**src/rtl/cpu_run_ctrl.sv**
```systemverilog
// cpu_run_ctrl
// Host-side run/step controller for the CPU enable generator. It accepts
// halt / run / step-N / run-to-break commands and drives the ALWAYS and ONCE
// enable levels. Each step is one ONCE pulse: STEP_HI cycles high, then
// STEP_LO cycles low. It also reports busy/done status, the halt reason and
// a saturating count of enabled CPU cycles.
//
// Optional feature: define CPU_RUN_CTRL_BREAKPOINT_EN to build the BRKRUN
// state and the PC/breakpoint compare. Without it, op 11 behaves as run,
// and i_pc / i_brk_addr are ignored.
//
// Ports:
//   i_clk, i_rst_n    clock, synchronous active-low reset
//   i_cmd_valid/op/arg, o_cmd_ready   command channel
//   i_pc, i_brk_addr  program counter and breakpoint address
//   i_cpu_en_in       CPU_EN_OUT fed back from the enable generator
//   i_cnt_clr         synchronous clear of o_cycle_cnt
//   o_always_cpu_en, o_once_cpu_en   enable levels (registered)
//   o_busy, o_done, o_halt_reason    status (registered)
//   o_cycle_cnt       enabled-cycle counter (registered, saturating)
//   o_dbg_state       current FSM state, for debug visibility
//
// Handshake: a command transfers on a posedge where i_cmd_valid and
// o_cmd_ready are both 1. o_cmd_ready is combinational: it is 1 in IDLE,
// and 1 in any state when the presented op is halt. The host holds the
// command stable until it transfers.

module cpu_run_ctrl #(
  parameter int ADDR_W  = 16,
  parameter int STEP_HI = 2,
  parameter int STEP_LO = 2,
  parameter int CNT_W   = 32
) (
  input  logic              i_clk,
  input  logic              i_rst_n,
  input  logic              i_cmd_valid,
  input  logic [1:0]        i_cmd_op,
  input  logic [15:0]       i_cmd_arg,
  output logic              o_cmd_ready,
  input  logic [ADDR_W-1:0] i_pc,
  input  logic [ADDR_W-1:0] i_brk_addr,
  input  logic              i_cpu_en_in,
  input  logic              i_cnt_clr,
  output logic              o_always_cpu_en,
  output logic              o_once_cpu_en,
  output logic              o_busy,
  output logic              o_done,
  output logic [1:0]        o_halt_reason,
  output logic [CNT_W-1:0]  o_cycle_cnt,
  output logic [2:0]        o_dbg_state
);

  localparam logic [1:0] OP_HALT = 2'b00;
  localparam logic [1:0] OP_RUN  = 2'b01;
  localparam logic [1:0] OP_STEP = 2'b10;
  localparam logic [1:0] OP_BRK  = 2'b11;

  localparam logic [1:0] HR_NONE = 2'd0;
  localparam logic [1:0] HR_HOST = 2'd1;
  localparam logic [1:0] HR_STEP = 2'd2;
`ifdef CPU_RUN_CTRL_BREAKPOINT_EN
  localparam logic [1:0] HR_BRK  = 2'd3;
`endif

  // Phase counter is shared by STEP_HI and STEP_LO; sized for the longer one.
  localparam int PH_MAX = (STEP_HI > STEP_LO) ? STEP_HI : STEP_LO;
  localparam int PH_W   = (PH_MAX > 1) ? $clog2(PH_MAX) : 1;

  typedef enum logic [2:0] {
    S_IDLE    = 3'd0,
    S_RUN     = 3'd1,
`ifdef CPU_RUN_CTRL_BREAKPOINT_EN
    S_BRKRUN  = 3'd2,
`endif
    S_STEP_HI = 3'd3,
    S_STEP_LO = 3'd4
  } state_t;

  state_t            r_state;
  state_t            w_state_nxt;
  logic [PH_W-1:0]   r_phase;
  logic [PH_W-1:0]   w_phase_nxt;
  logic [15:0]       r_remain;
  logic [15:0]       w_remain_nxt;
  logic              w_done_nxt;
  logic [1:0]        w_hr_nxt;
  logic              w_accept;
  logic              w_brk_hit;

  assign o_cmd_ready = (r_state == S_IDLE) | (i_cmd_op == OP_HALT);
  assign w_accept    = i_cmd_valid & o_cmd_ready;
  assign o_dbg_state = r_state;

`ifdef CPU_RUN_CTRL_BREAKPOINT_EN
  assign w_brk_hit = i_cpu_en_in & (i_pc == i_brk_addr);
`else
  logic w_unused_brk;
  assign w_brk_hit    = 1'b0;
  assign w_unused_brk = ^{i_pc, i_brk_addr};
`endif

  always_comb begin
    w_state_nxt  = r_state;
    w_phase_nxt  = r_phase;
    w_remain_nxt = r_remain;
    w_done_nxt   = 1'b0;
    w_hr_nxt     = o_halt_reason;

    if (w_accept && (i_cmd_op == OP_HALT)) begin
      // Halt wins over anything the current state would do this cycle.
      w_state_nxt  = S_IDLE;
      w_phase_nxt  = '0;
      w_remain_nxt = '0;
      w_done_nxt   = 1'b1;
      w_hr_nxt     = HR_HOST;
    end else begin
      case (r_state)
        S_IDLE: begin
          if (w_accept) begin
            case (i_cmd_op)
              OP_RUN: begin
                w_state_nxt = S_RUN;
                w_hr_nxt    = HR_NONE;
              end
              OP_STEP: begin
                if (i_cmd_arg == 16'd0) begin
                  w_done_nxt = 1'b1;
                  w_hr_nxt   = HR_STEP;
                end else begin
                  w_state_nxt  = S_STEP_HI;
                  w_remain_nxt = i_cmd_arg;
                  w_phase_nxt  = '0;
                  w_hr_nxt     = HR_NONE;
                end
              end
              OP_BRK: begin
`ifdef CPU_RUN_CTRL_BREAKPOINT_EN
                w_state_nxt = S_BRKRUN;
`else
                w_state_nxt = S_RUN;
`endif
                w_hr_nxt    = HR_NONE;
              end
              default: ;
            endcase
          end
        end
        S_RUN: ;
`ifdef CPU_RUN_CTRL_BREAKPOINT_EN
        S_BRKRUN: begin
          if (w_brk_hit) begin
            w_state_nxt = S_IDLE;
            w_done_nxt  = 1'b1;
            w_hr_nxt    = HR_BRK;
          end
        end
`endif
        S_STEP_HI: begin
          if (r_phase == PH_W'(STEP_HI - 1)) begin
            w_state_nxt = S_STEP_LO;
            w_phase_nxt = '0;
          end else begin
            w_phase_nxt = r_phase + PH_W'(1);
          end
        end
        S_STEP_LO: begin
          if (r_phase == PH_W'(STEP_LO - 1)) begin
            w_phase_nxt  = '0;
            w_remain_nxt = r_remain - 16'd1;
            if (r_remain == 16'd1) begin
              w_state_nxt = S_IDLE;
              w_done_nxt  = 1'b1;
              w_hr_nxt    = HR_STEP;
            end else begin
              w_state_nxt = S_STEP_HI;
            end
          end else begin
            w_phase_nxt = r_phase + PH_W'(1);
          end
        end
        default: w_state_nxt = S_IDLE;
      endcase
    end
  end

  // Outputs are decoded from the next state so they line up with the state
  // register: an accept at posedge T shows the new levels right after T.
  always_ff @(posedge i_clk) begin
    if (!i_rst_n) begin
      r_state         <= S_IDLE;
      r_phase         <= '0;
      r_remain        <= '0;
      o_always_cpu_en <= 1'b0;
      o_once_cpu_en   <= 1'b0;
      o_busy          <= 1'b0;
      o_done          <= 1'b0;
      o_halt_reason   <= HR_NONE;
    end else begin
      r_state         <= w_state_nxt;
      r_phase         <= w_phase_nxt;
      r_remain        <= w_remain_nxt;
`ifdef CPU_RUN_CTRL_BREAKPOINT_EN
      o_always_cpu_en <= (w_state_nxt == S_RUN) || (w_state_nxt == S_BRKRUN);
`else
      o_always_cpu_en <= (w_state_nxt == S_RUN);
`endif
      o_once_cpu_en   <= (w_state_nxt == S_STEP_HI);
      o_busy          <= (w_state_nxt != S_IDLE);
      o_done          <= w_done_nxt;
      o_halt_reason   <= w_hr_nxt;
    end
  end

  // Clear beats increment; the count sticks at all ones.
  always_ff @(posedge i_clk) begin
    if (!i_rst_n) begin
      o_cycle_cnt <= '0;
    end else if (i_cnt_clr) begin
      o_cycle_cnt <= '0;
    end else if (i_cpu_en_in && (o_cycle_cnt != '1)) begin
      o_cycle_cnt <= o_cycle_cnt + CNT_W'(1);
    end
  end

endmodule

```
**config.mk**
```make
export PLATFORM = ihp-sg13g2
export DESIGN_NAME = cpu_run_ctrl
export DESIGN_NICKNAME = d
export VERILOG_FILES = /design/src/rtl/cpu_run_ctrl.sv
export SDC_FILE = /design/constraint.sdc
export NUM_CORES = 1
export LEC_CHECK = 0
export BUFFER_PORTS_ARGS = -buffer_cell sg13g2_buf_2
export CORE_UTILIZATION = 25
export DETAILED_ROUTE_END_ITERATION = 8
export HOLD_SLACK_MARGIN = 0.03
export SKIP_LAST_GASP = 1
export SLEW_MARGIN = 10
export SYNTH_ARGS = -nofsm -noshare
export SYNTH_HDL_FRONTEND = slang
export SYNTH_SLANG_ARGS = --single-unit
```
**constraint.sdc**
```tcl
create_clock -name i_clk -period 2.75 [get_ports i_clk]
set_clock_uncertainty 0.05 [all_clocks]
set_input_delay 0.55 -clock i_clk [delete_from_list [all_inputs] [get_ports i_clk]]
set_output_delay 0.55 -clock i_clk [all_outputs]
set_load 0.05 [all_outputs]
```
**ihp-sg13g2_excerpts/config.mk**
```make
# Some lines of ihp-sg13g2/config.mk
# A value set with ?= is a default, which the design's own settings replace.
export DONT_USE_CELLS += \
sg13g2_lgcp_1 \
sg13g2_sighold \
sg13g2_slgcp_1 \
sg13g2_dfrbp_2
export IO_PLACER_V ?= Metal2
export IO_PLACER_H ?= Metal3
export CORE_MARGIN ?= 17.5
export PLACE_DENSITY ?= 0.65
export MIN_ROUTING_LAYER    ?= Metal2
export MAX_ROUTING_LAYER    ?= Metal5
```
**ihp-sg13g2_excerpts/tech.lef**
```lef
# Some lines of ihp-sg13g2/lef/sg13g2_tech.lef
LAYER Metal2
  TYPE ROUTING ;
  DIRECTION VERTICAL ;
  PITCH 0.48 ;
  WIDTH 0.20 ;
END Metal2
LAYER Metal3
  TYPE ROUTING ;
  DIRECTION HORIZONTAL ;
  PITCH 0.42 ;
  WIDTH 0.20 ;
END Metal3
LAYER Metal4
  TYPE ROUTING ;
  DIRECTION VERTICAL ;
  PITCH 0.48 ;
  WIDTH 0.20 ;
END Metal4
LAYER Metal5
  TYPE ROUTING ;
  DIRECTION HORIZONTAL ;
  PITCH 0.42 ;
  WIDTH 0.20 ;
END Metal5
# Some lines of ihp-sg13g2/lef/sg13g2_stdcell.lef
SITE CoreSite
  CLASS CORE ;
  SIZE 0.48 BY 3.78 ;
END CoreSite
```
**ihp-sg13g2_excerpts/setRC.tcl**
```tcl
# Some lines of ihp-sg13g2/setRC.tcl
# Resistance in kohm and capacitance in pF, per um of wire. Final timing uses extracted values instead.
set_layer_rc -layer Metal2 -resistance 2.53519E-03 -capacitance 1.69121E-04
set_layer_rc -layer Metal3 -resistance 1.54329E-03 -capacitance 1.82832E-04
set_layer_rc -layer Metal4 -resistance 6.31424E-04 -capacitance 1.66454E-04
set_layer_rc -layer Metal5 -resistance 6.84051E-04 -capacitance 8.57431E-05
set_wire_rc -signal -resistance 2.07259E-03 -capacitance 1.73072E-04
set_wire_rc -clock -resistance 2.48603E-03 -capacitance 1.44812E-04
```
**ihp-sg13g2_excerpts/cells.lib**
```liberty
/* Parts of the Liberty data used for synthesis and timing (excerpt, values as in the source).
   Cells: for some kinds of gate, the type with the most total area after synthesis. Some cells of
   the worst setup path after layout are included. Some of that path's arcs have their delay table,
   in full. The other tables are samples, cut to their first index points. Other cells, attributes
   and tables are omitted. */
/* ihp-sg13g2/lib/sg13g2_stdcell_typ_1p20V_25C.lib */
library (sg13g2_stdcell_typ_1p20V_25C) {
  delay_model : table_lookup;
  capacitive_load_unit (1,pf);
  leakage_power_unit : "1pW";
  time_unit : "1ns";
  voltage_unit : "1V";
  nom_temperature : 25;
  nom_voltage : 1.2;
  operating_conditions (sg13g2_stdcell_typ_1p20V_25C) {
    process : 1;
    temperature : 25;
    voltage : 1.2;
  }
  lu_table_template (TIMING_DELAY_7x7ds1) {
    variable_1 : input_net_transition;
    variable_2 : total_output_net_capacitance;
  }
  power_lut_template (passive_POWER_7x1ds1) {
    variable_1 : input_transition_time;
  }
  cell (sg13g2_a21oi_1) {
    area : 9.072;
    cell_leakage_power : 114.477;
    pin (Y) {
      direction : "output";
      function : "!((A1*A2)+B1)";
    }
    pin (A1) {
      direction : "input";
      capacitance : 0.00301392;
      rise_capacitance : 0.00298592;
      fall_capacitance : 0.00304192;
    }
    pin (A2) {
      direction : "input";
      capacitance : 0.00304949;
      rise_capacitance : 0.00309582;
      fall_capacitance : 0.00300316;
    }
    pin (B1) {
      direction : "input";
      capacitance : 0.00287829;
      rise_capacitance : 0.0029488;
      fall_capacitance : 0.00280779;
    }
  }
  cell (sg13g2_buf_2) {
    area : 9.072;
    pin (X) {
      direction : "output";
      function : "A";
      timing () {
        related_pin : "A";
        timing_sense : positive_unate;
        timing_type : combinational;
        cell_fall (TIMING_DELAY_7x7ds1) {
          index_1 ("0.0186, 0.0966, 0.174, 0.3294, 0.6408, 1.263, 2.5074");
          index_2 ("0.001, 0.0468, 0.078, 0.1296, 0.216, 0.36, 0.6");
          values ( \
            "0.0610477, 0.122568, 0.157706, 0.215185, 0.311077, 0.470558, 0.736255", \
            "0.0973287, 0.160149, 0.195372, 0.252816, 0.348678, 0.508213, 0.773823", \
            "0.121182, 0.185907, 0.221283, 0.278717, 0.374545, 0.533945, 0.799671", \
            "0.154834, 0.224317, 0.259635, 0.317004, 0.4127, 0.572011, 0.837483", \
            "0.200369, 0.278554, 0.314848, 0.371552, 0.466412, 0.625818, 0.890958", \
            "0.25536, 0.348347, 0.386094, 0.442896, 0.537948, 0.696205, 0.961124", \
            "0.323575, 0.436744, 0.478766, 0.539276, 0.635419, 0.794093, 1.05872" \
          );
        }
      }
    }
    pin (A) {
      direction : "input";
      capacitance : 0.00261926;
      rise_capacitance : 0.002663;
      fall_capacitance : 0.00257552;
    }
  }
  cell (sg13g2_dfrbpq_1) {
    area : 48.9888;
    cell_leakage_power : 510.516;
    pin (Q) {
      direction : "output";
      function : "IQ";
    }
    pin (CLK) {
      direction : "input";
      capacitance : 0.00276968;
      rise_capacitance : 0.00296935;
      fall_capacitance : 0.00253673;
      internal_power () {
        rise_power (passive_POWER_7x1ds1) {
          index_1 ("0.0186, 0.0966");
          values ( \
            "0.0110468, 0.0106605" \
          );
        }
      }
    }
    pin (D) {
      direction : "input";
      capacitance : 0.00141962;
      rise_capacitance : 0.00140953;
      fall_capacitance : 0.00142972;
    }
    pin (RESET_B) {
      direction : "input";
      capacitance : 0.00508666;
      rise_capacitance : 0.00509659;
      fall_capacitance : 0.00507838;
    }
    ff (IQ,IQN) {
      clear : "RESET_B'";
      clocked_on : "CLK";
      next_state : "D";
    }
  }
  cell (sg13g2_mux2_1) {
    area : 18.144;
    cell_leakage_power : 246.339;
    pin (X) {
      direction : "output";
      function : "(!S*A0)+(S*A1)";
    }
    pin (A0) {
      direction : "input";
      capacitance : 0.00278055;
      rise_capacitance : 0.00282301;
      fall_capacitance : 0.00273808;
    }
    pin (A1) {
      direction : "input";
      capacitance : 0.00288461;
      rise_capacitance : 0.0029269;
      fall_capacitance : 0.00284232;
    }
    pin (S) {
      direction : "input";
      capacitance : 0.00505031;
      rise_capacitance : 0.00509659;
      fall_capacitance : 0.00500403;
    }
  }
  cell (sg13g2_nand4_1) {
    area : 10.8864;
    pin (Y) {
      direction : "output";
      function : "!(A*B*C*D)";
      timing () {
        related_pin : "D";
        timing_sense : negative_unate;
        timing_type : combinational;
        cell_fall (TIMING_DELAY_7x7ds1) {
          index_1 ("0.0186, 0.0966, 0.174, 0.3294, 0.6408, 1.263, 2.5074");
          index_2 ("0.001, 0.0234, 0.039, 0.0648, 0.108, 0.18, 0.3");
          values ( \
            "0.0829563, 0.26089, 0.383439, 0.585524, 0.924268, 1.4886, 2.429", \
            "0.108794, 0.289985, 0.412895, 0.615797, 0.954387, 1.51909, 2.45905", \
            "0.1265, 0.313436, 0.436884, 0.639755, 0.978807, 1.54337, 2.48389", \
            "0.15249, 0.354015, 0.480567, 0.684932, 1.02435, 1.58912, 2.53059", \
            "0.187634, 0.422377, 0.557601, 0.77073, 1.11463, 1.68012, 2.62139", \
            "0.228723, 0.531543, 0.685669, 0.918641, 1.28188, 1.86062, 2.80524", \
            "0.284925, 0.693449, 0.885356, 1.15815, 1.56272, 2.18255, 3.1595" \
          );
        }
      }
    }
    pin (A) {
      direction : "input";
      capacitance : 0.00287103;
      rise_capacitance : 0.00290247;
      fall_capacitance : 0.00283958;
    }
    pin (B) {
      direction : "input";
      capacitance : 0.00301034;
      rise_capacitance : 0.00310698;
      fall_capacitance : 0.00291369;
    }
    pin (C) {
      direction : "input";
      capacitance : 0.00302907;
      rise_capacitance : 0.00313842;
      fall_capacitance : 0.00291972;
    }
    pin (D) {
      direction : "input";
      capacitance : 0.00299934;
      rise_capacitance : 0.00312127;
      fall_capacitance : 0.00287742;
    }
  }
  cell (sg13g2_nor2_1) {
    area : 7.2576;
    cell_leakage_power : 82.9235;
    pin (Y) {
      direction : "output";
      function : "!(A+B)";
    }
    pin (A) {
      direction : "input";
      capacitance : 0.00304068;
      rise_capacitance : 0.00301218;
      fall_capacitance : 0.00306918;
    }
    pin (B) {
      direction : "input";
      capacitance : 0.00291906;
      rise_capacitance : 0.00299277;
      fall_capacitance : 0.00284534;
    }
  }
  cell (sg13g2_o21ai_1) {
    area : 9.072;
    cell_leakage_power : 126.64;
    pin (Y) {
      direction : "output";
      function : "!((A1+A2)*B1)";
      timing () {
        related_pin : "A1";
        timing_sense : negative_unate;
        timing_type : combinational;
        cell_fall (TIMING_DELAY_7x7ds1) {
          index_1 ("0.0186, 0.0966, 0.174, 0.3294, 0.6408, 1.263, 2.5074");
          index_2 ("0.001, 0.0234, 0.039, 0.0648, 0.108, 0.18, 0.3");
          values ( \
            "0.0463427, 0.141384, 0.206096, 0.312835, 0.491527, 0.788969, 1.28459", \
            "0.0732122, 0.176555, 0.241735, 0.348663, 0.527427, 0.824863, 1.32033", \
            "0.089886, 0.206298, 0.274053, 0.382101, 0.560917, 0.858647, 1.35448", \
            "0.11147, 0.254549, 0.329951, 0.444608, 0.626838, 0.925009, 1.42063", \
            "0.137592, 0.328458, 0.419869, 0.550991, 0.749079, 1.05726, 1.55546", \
            "0.166737, 0.433131, 0.552685, 0.716619, 0.949946, 1.29328, 1.81636", \
            "0.199399, 0.565233, 0.732938, 0.954609, 1.25187, 1.66783, 2.264" \
          );
        }
      }
    }
    pin (A1) {
      direction : "input";
      capacitance : 0.00337155;
      rise_capacitance : 0.00346418;
      fall_capacitance : 0.00327892;
    }
    pin (A2) {
      direction : "input";
      capacitance : 0.0033406;
      rise_capacitance : 0.00352754;
      fall_capacitance : 0.00315366;
    }
    pin (B1) {
      direction : "input";
      capacitance : 0.00320963;
      rise_capacitance : 0.00329962;
      fall_capacitance : 0.00311964;
    }
  }
}
```
; ---- Cells and area after synthesis, for the excerpt's cell types
[synth_cells_by_type]
columns = lib_cell, n, area_um2
row1 = dfrbpq_1, 57, 2792.4
row2 = a21oi_1, 44, 399.2
row3 = o21ai_1, 42, 381.0
row4 = nor2_1, 43, 312.1
row5 = mux2_1, 13, 235.9
row6 = nand4_1, 12, 130.6
row7 = buf_2, 5, 45.4
row8 = types not in the excerpt (27), 219, 2197.1
row9 = total, 435, 6493.6

; ---- Cell delays on the worst setup path of the routed design
; Loads are pin plus wire capacitance. Wire resistance can move a delay away from a plain table lookup.
[layout_path_start]
path_kind = input to register
input_arrival_ns = 0.5500
[layout_path_arcs]
columns = lib_cell, pins, edges, input_wire_delay_ns, input_slew_ns, fanout, load_pF, arc_delay_ns
row1 = buf_2, A->X, fall->fall, 0.0000, 0.0001, 2, 0.0080, 0.0618
row2 = nor4_1, A->Y, fall->rise, 0.0000, 0.0246, 2, 0.0151, 0.2856
row3 = nand4_1, D->Y, rise->fall, 0.0003, 0.2996, 3, 0.0185, 0.3024
row4 = a21oi_1, A1->Y, fall->rise, 0.0004, 0.2483, 6, 0.0330, 0.3189
row5 = buf_1, A->X, rise->rise, 0.0007, 0.2955, 7, 0.0358, 0.2298
row6 = o21ai_1, A1->Y, rise->fall, 0.0003, 0.1523, 1, 0.0038, 0.0993
row7 = a21oi_1, A2->Y, fall->rise, 0.0000, 0.0561, 1, 0.0042, 0.0877
[layout_capture]
arrival_ns = 1.9374
t_required_ns = 2.8627
path_slack_ns = 0.9253

==> flow_summary.rst <==
.. list-table::
   :header-rows: 1

   * - Metric
     - Value
   * - Run status
     - finished, violations left
   * - Violations in the final reports
     - max-fanout violations
   * - WP data required
     - 2860 ps
   * - Post-cts repair resize count
     - 0
   * - Setup repair after global routing missed its margin
     - no
   * - Average routed wire per standard cell
     - 24.6 µm
   * - Number of register bits inferred by synthesis
     - 57
   * - Initial antenna violation count
     - 0
   * - Post-CTS setup buffer count
     - 0
   * - CTS root buffer
     - buf_8
   * - Max-cap viol count
     - 0
   * - Number of tap cells inserted
     - 0
   * - CTS HTree Levels
     - 4
   * - Synth cell types
     - 34
   * - GR Metal2 Demand/Resource
     - 0.127
   * - Placed wire-length estimate after detailed placement
     - 10700 µm
   * - Vias
     - 3432
   * - Mean area per synthesized cell
     - 14.9 µm²
   * - Layout cell share with drive strength beyond 1
     - 0.159
   * - Clk Latency, worst-skew pair
     - 300 ps
   * - Power Density
     - 308 nW/µm²
   * - I/O Pins
     - 97
   * - DRC violations left
     - 0
   * - Fraction of Metal3 tracks used by global routing
     - 0.0803
   * - Leakage power
     - 1120 nW
   * - Number of max-fanout violations in the final report
     - 1
   * - Area added between synthesis and finish
     - 24.9%
   * - GPL Wtd Cong
     - 0.494
   * - Number of search-and-repair iterations in the first detailed-routing pass
     - 4
   * - Largest net degree at the start of global routing
     - 17
   * - Die Outline Area
     - 38500 µm²
   * - Critical Path AT
     - 1940 ps
   * - CP Capture Type
     - flip-flop
   * - Cell mode on critical path
     - a21oi_1
   * - Fin Setup TNS
     - 0 ps
   * - Most used routing layer in global routing
     - Metal2
   * - Clock-pin transition on the worst setup and hold timing paths
     - 30 ps
   * - Number of cells produced by synthesis
     - 435
   * - Number of clock buffers inserted by TritonCTS
     - 17
   * - Post-Route Utilization
     - 0.318
   * - Port Buffer Count
     - 64
   * - GR Overflow Total
     - 0
   * - Global-route wire length before repair
     - 22400 µm
   * - Starting density of the core
     - 0.254
   * - Worst-path maximum fanout
     - 7
   * - Critical path buffers and inverters
     - 2
   * - Family with the most delay on the worst path
     - simple AND/OR/NAND/NOR gates
   * - Via count of the first global-routing pass
     - 3471
   * - Shortest period the worst path allows
     - 1820 ps
   * - # hold bufs at CTS
     - 0
   * - All-layer global routing usage
     - 0.0505
   * - Total standard cell area after synthesis
     - 6490 µm²
   * - Class of the worst hold path
     - reg -> reg
   * - Clock tree sinks
     - 57
   * - Crit-path slowest cell
     - a21oi_1
   * - TritonCTS clock tree
     - done
   * - Number of failing setup endpoints in the final timing report
     - 0
   * - Slew headroom
     - 0.835
   * - Critical Path Max Stage Delay
     - 320 ps
   * - Critical path start-end classification
     - in -> reg
   * - Total power consumption of the routed design
     - 2.50 mW
   * - Total number of yosys warnings
     - 1
   * - Final antenna diode count
     - 0
   * - Critical Path Source Type
     - input pin
   * - Max Root-Sink Buffers
     - 2
   * - Final worst-path cycle share
     - 0.664
   * - Peak supply drop
     - 3090 µV
   * - Metal4 Track Usage GR
     - 0
   * - Cell row count
     - 42
   * - Chip Width
     - 196 µm
   * - Maximum clock frequency
     - 0.548 GHz
   * - Vias per Instance
     - 6.07
   * - Worst-path cell chain
     - buf_2 > nor4_1 > nand4_1 > a21oi_1 > buf_1 > o21ai_1 > a21oi_1
   * - Final antenna-violating net count
     - 0
   * - CORE AREA
     - 25500 µm²
   * - Sequential-to-total area share from yosys stat
     - 0.430
   * - Transition time at the pin with the least slew margin
     - 414 ps
   * - Final Max Tran Viols
     - 0
   * - Die Height
     - 196 µm
   * - Final net count
     - 615
   * - Initial DRC count
     - 245
   * - Detailed Route WL
     - 13900 µm
   * - Final Hold Fails
     - 0
cells by family (layout without fill, tap and decap cells):
logic type             count (synthesis)  in the layout  share of synthesized area
AO/OA/AOI/OAI                        102            102                      0.151
XOR/XNOR                               1              1                    0.00224
buffers and inverters                 45            119                     0.0553
flip-flops                            57             57                      0.430
multiplexers                          13             13                     0.0363
other                                  1             57                    0.00112
AND/OR/NAND/NOR                      216            216                      0.324
state kept, by name (all words and copies together), names as in the netlist:
register         flops
o_done               1
r_remain            16
o_busy               1
o_always_cpu_en      1
o_halt_reason        2
o_dbg_state          3
o_cycle_cnt         32
r_phase              1
path summary, 6_finish.rpt:
check | start | endpoint | slack [ps] | cells after the start
max | i_cmd_arg[3] | r_remain[6] | 930 | 7
min | o_cycle_cnt[10] | o_cycle_cnt[10] | 260 | 2
max reg2reg | o_cycle_cnt[7] | o_cycle_cnt[25] | 1070 | 5
min reg2reg | o_cycle_cnt[10] | o_cycle_cnt[10] | 260 | 2
report_power, final:
| part | internal [mW] | switching (mW) |
|---|---|---|
| Combinational | 0.0423 | 0.0891 |
| Clock | 0.876 | 0.339 |
| Sequential | 1.14 | 0.00991 |
| Total | 2.06 | 0.438 |
cell usage in the layout (no fill, tap or decap), drive strengths merged, types with 7 or more instances in the layout:
cell type and instances:
nand2 28, buf 100, nand4 12, and3 9
nor3 18, inv 19, and4 9, nor4 19
and2 19, nand3 23, mux2 13, o21ai 42
tiehi 57, a21o 9, nor2 43, nor2b 7
a21oi 44, dfrbpq 57
worst reg2reg max path, stage delays in order (launching register included):
cell,delay (ps)
dfrbpq_1,240
and4_1,220
nand4_1,320
nor4_2,410
nand3_1,170
mux2_1,160
layer usage:
| metal | share of wire | wire length [µm] |
|---|---|---|
| Metal2 | 0.53 | 7420 |
| Metal3 | 0.44 | 6140 |
| Metal4 | 0.025 | 350 |
| Metal5 | 0 | 0 |
final cells by class:
cell class | count | area (µm²)
timing repair buffer | 83 | 719
inverter | 12 | 65.3
clock inverter | 7 | 38.1
tie | 57 | 414
multi-input combinational | 332 | 3330
clock buffer | 17 | 749
fill | 1728 | 17400
sequential | 57 | 2790
cells in the mapped netlist, drive strengths merged:
master,number,area (µm²)
inv,12,65.3
a22oi,4,43.4
nor2b,7,63.5
nand2b,6,54.4
dfrbpq,57,2790
buf,33,294
or3,6,76.2
mux2,13,236
tiehi,1,7.26
nand3,23,209
nand2,28,207
a221oi,3,43.5
or2,6,56.2
o21ai,42,381
or4,6,88.9
nand3b,5,63.5
a21oi,44,399
and4,9,131
a21o,9,114
nor3,18,163
nand4,12,131
xnor2,1,14.5
nor2,43,312
and3,9,114
and2,19,172
nor4,19,261
metrics by stage:
step / setup slack (ps) / std cells / hold slack (ps) / instance area, µm²
after floorplan: 1060 / 491 / 238 / 6900
after global placement: 750 / 541 / 258 / 7320
after detailed placement: 706 / 541 / 259 / 7320
after CTS: 1000 / 565 / 268 / 8110
after global routing: 870 / 565 / 294 / 8110
final: 925 / 565 / 262 / 8110
Power figures use the tool's default switching activity.
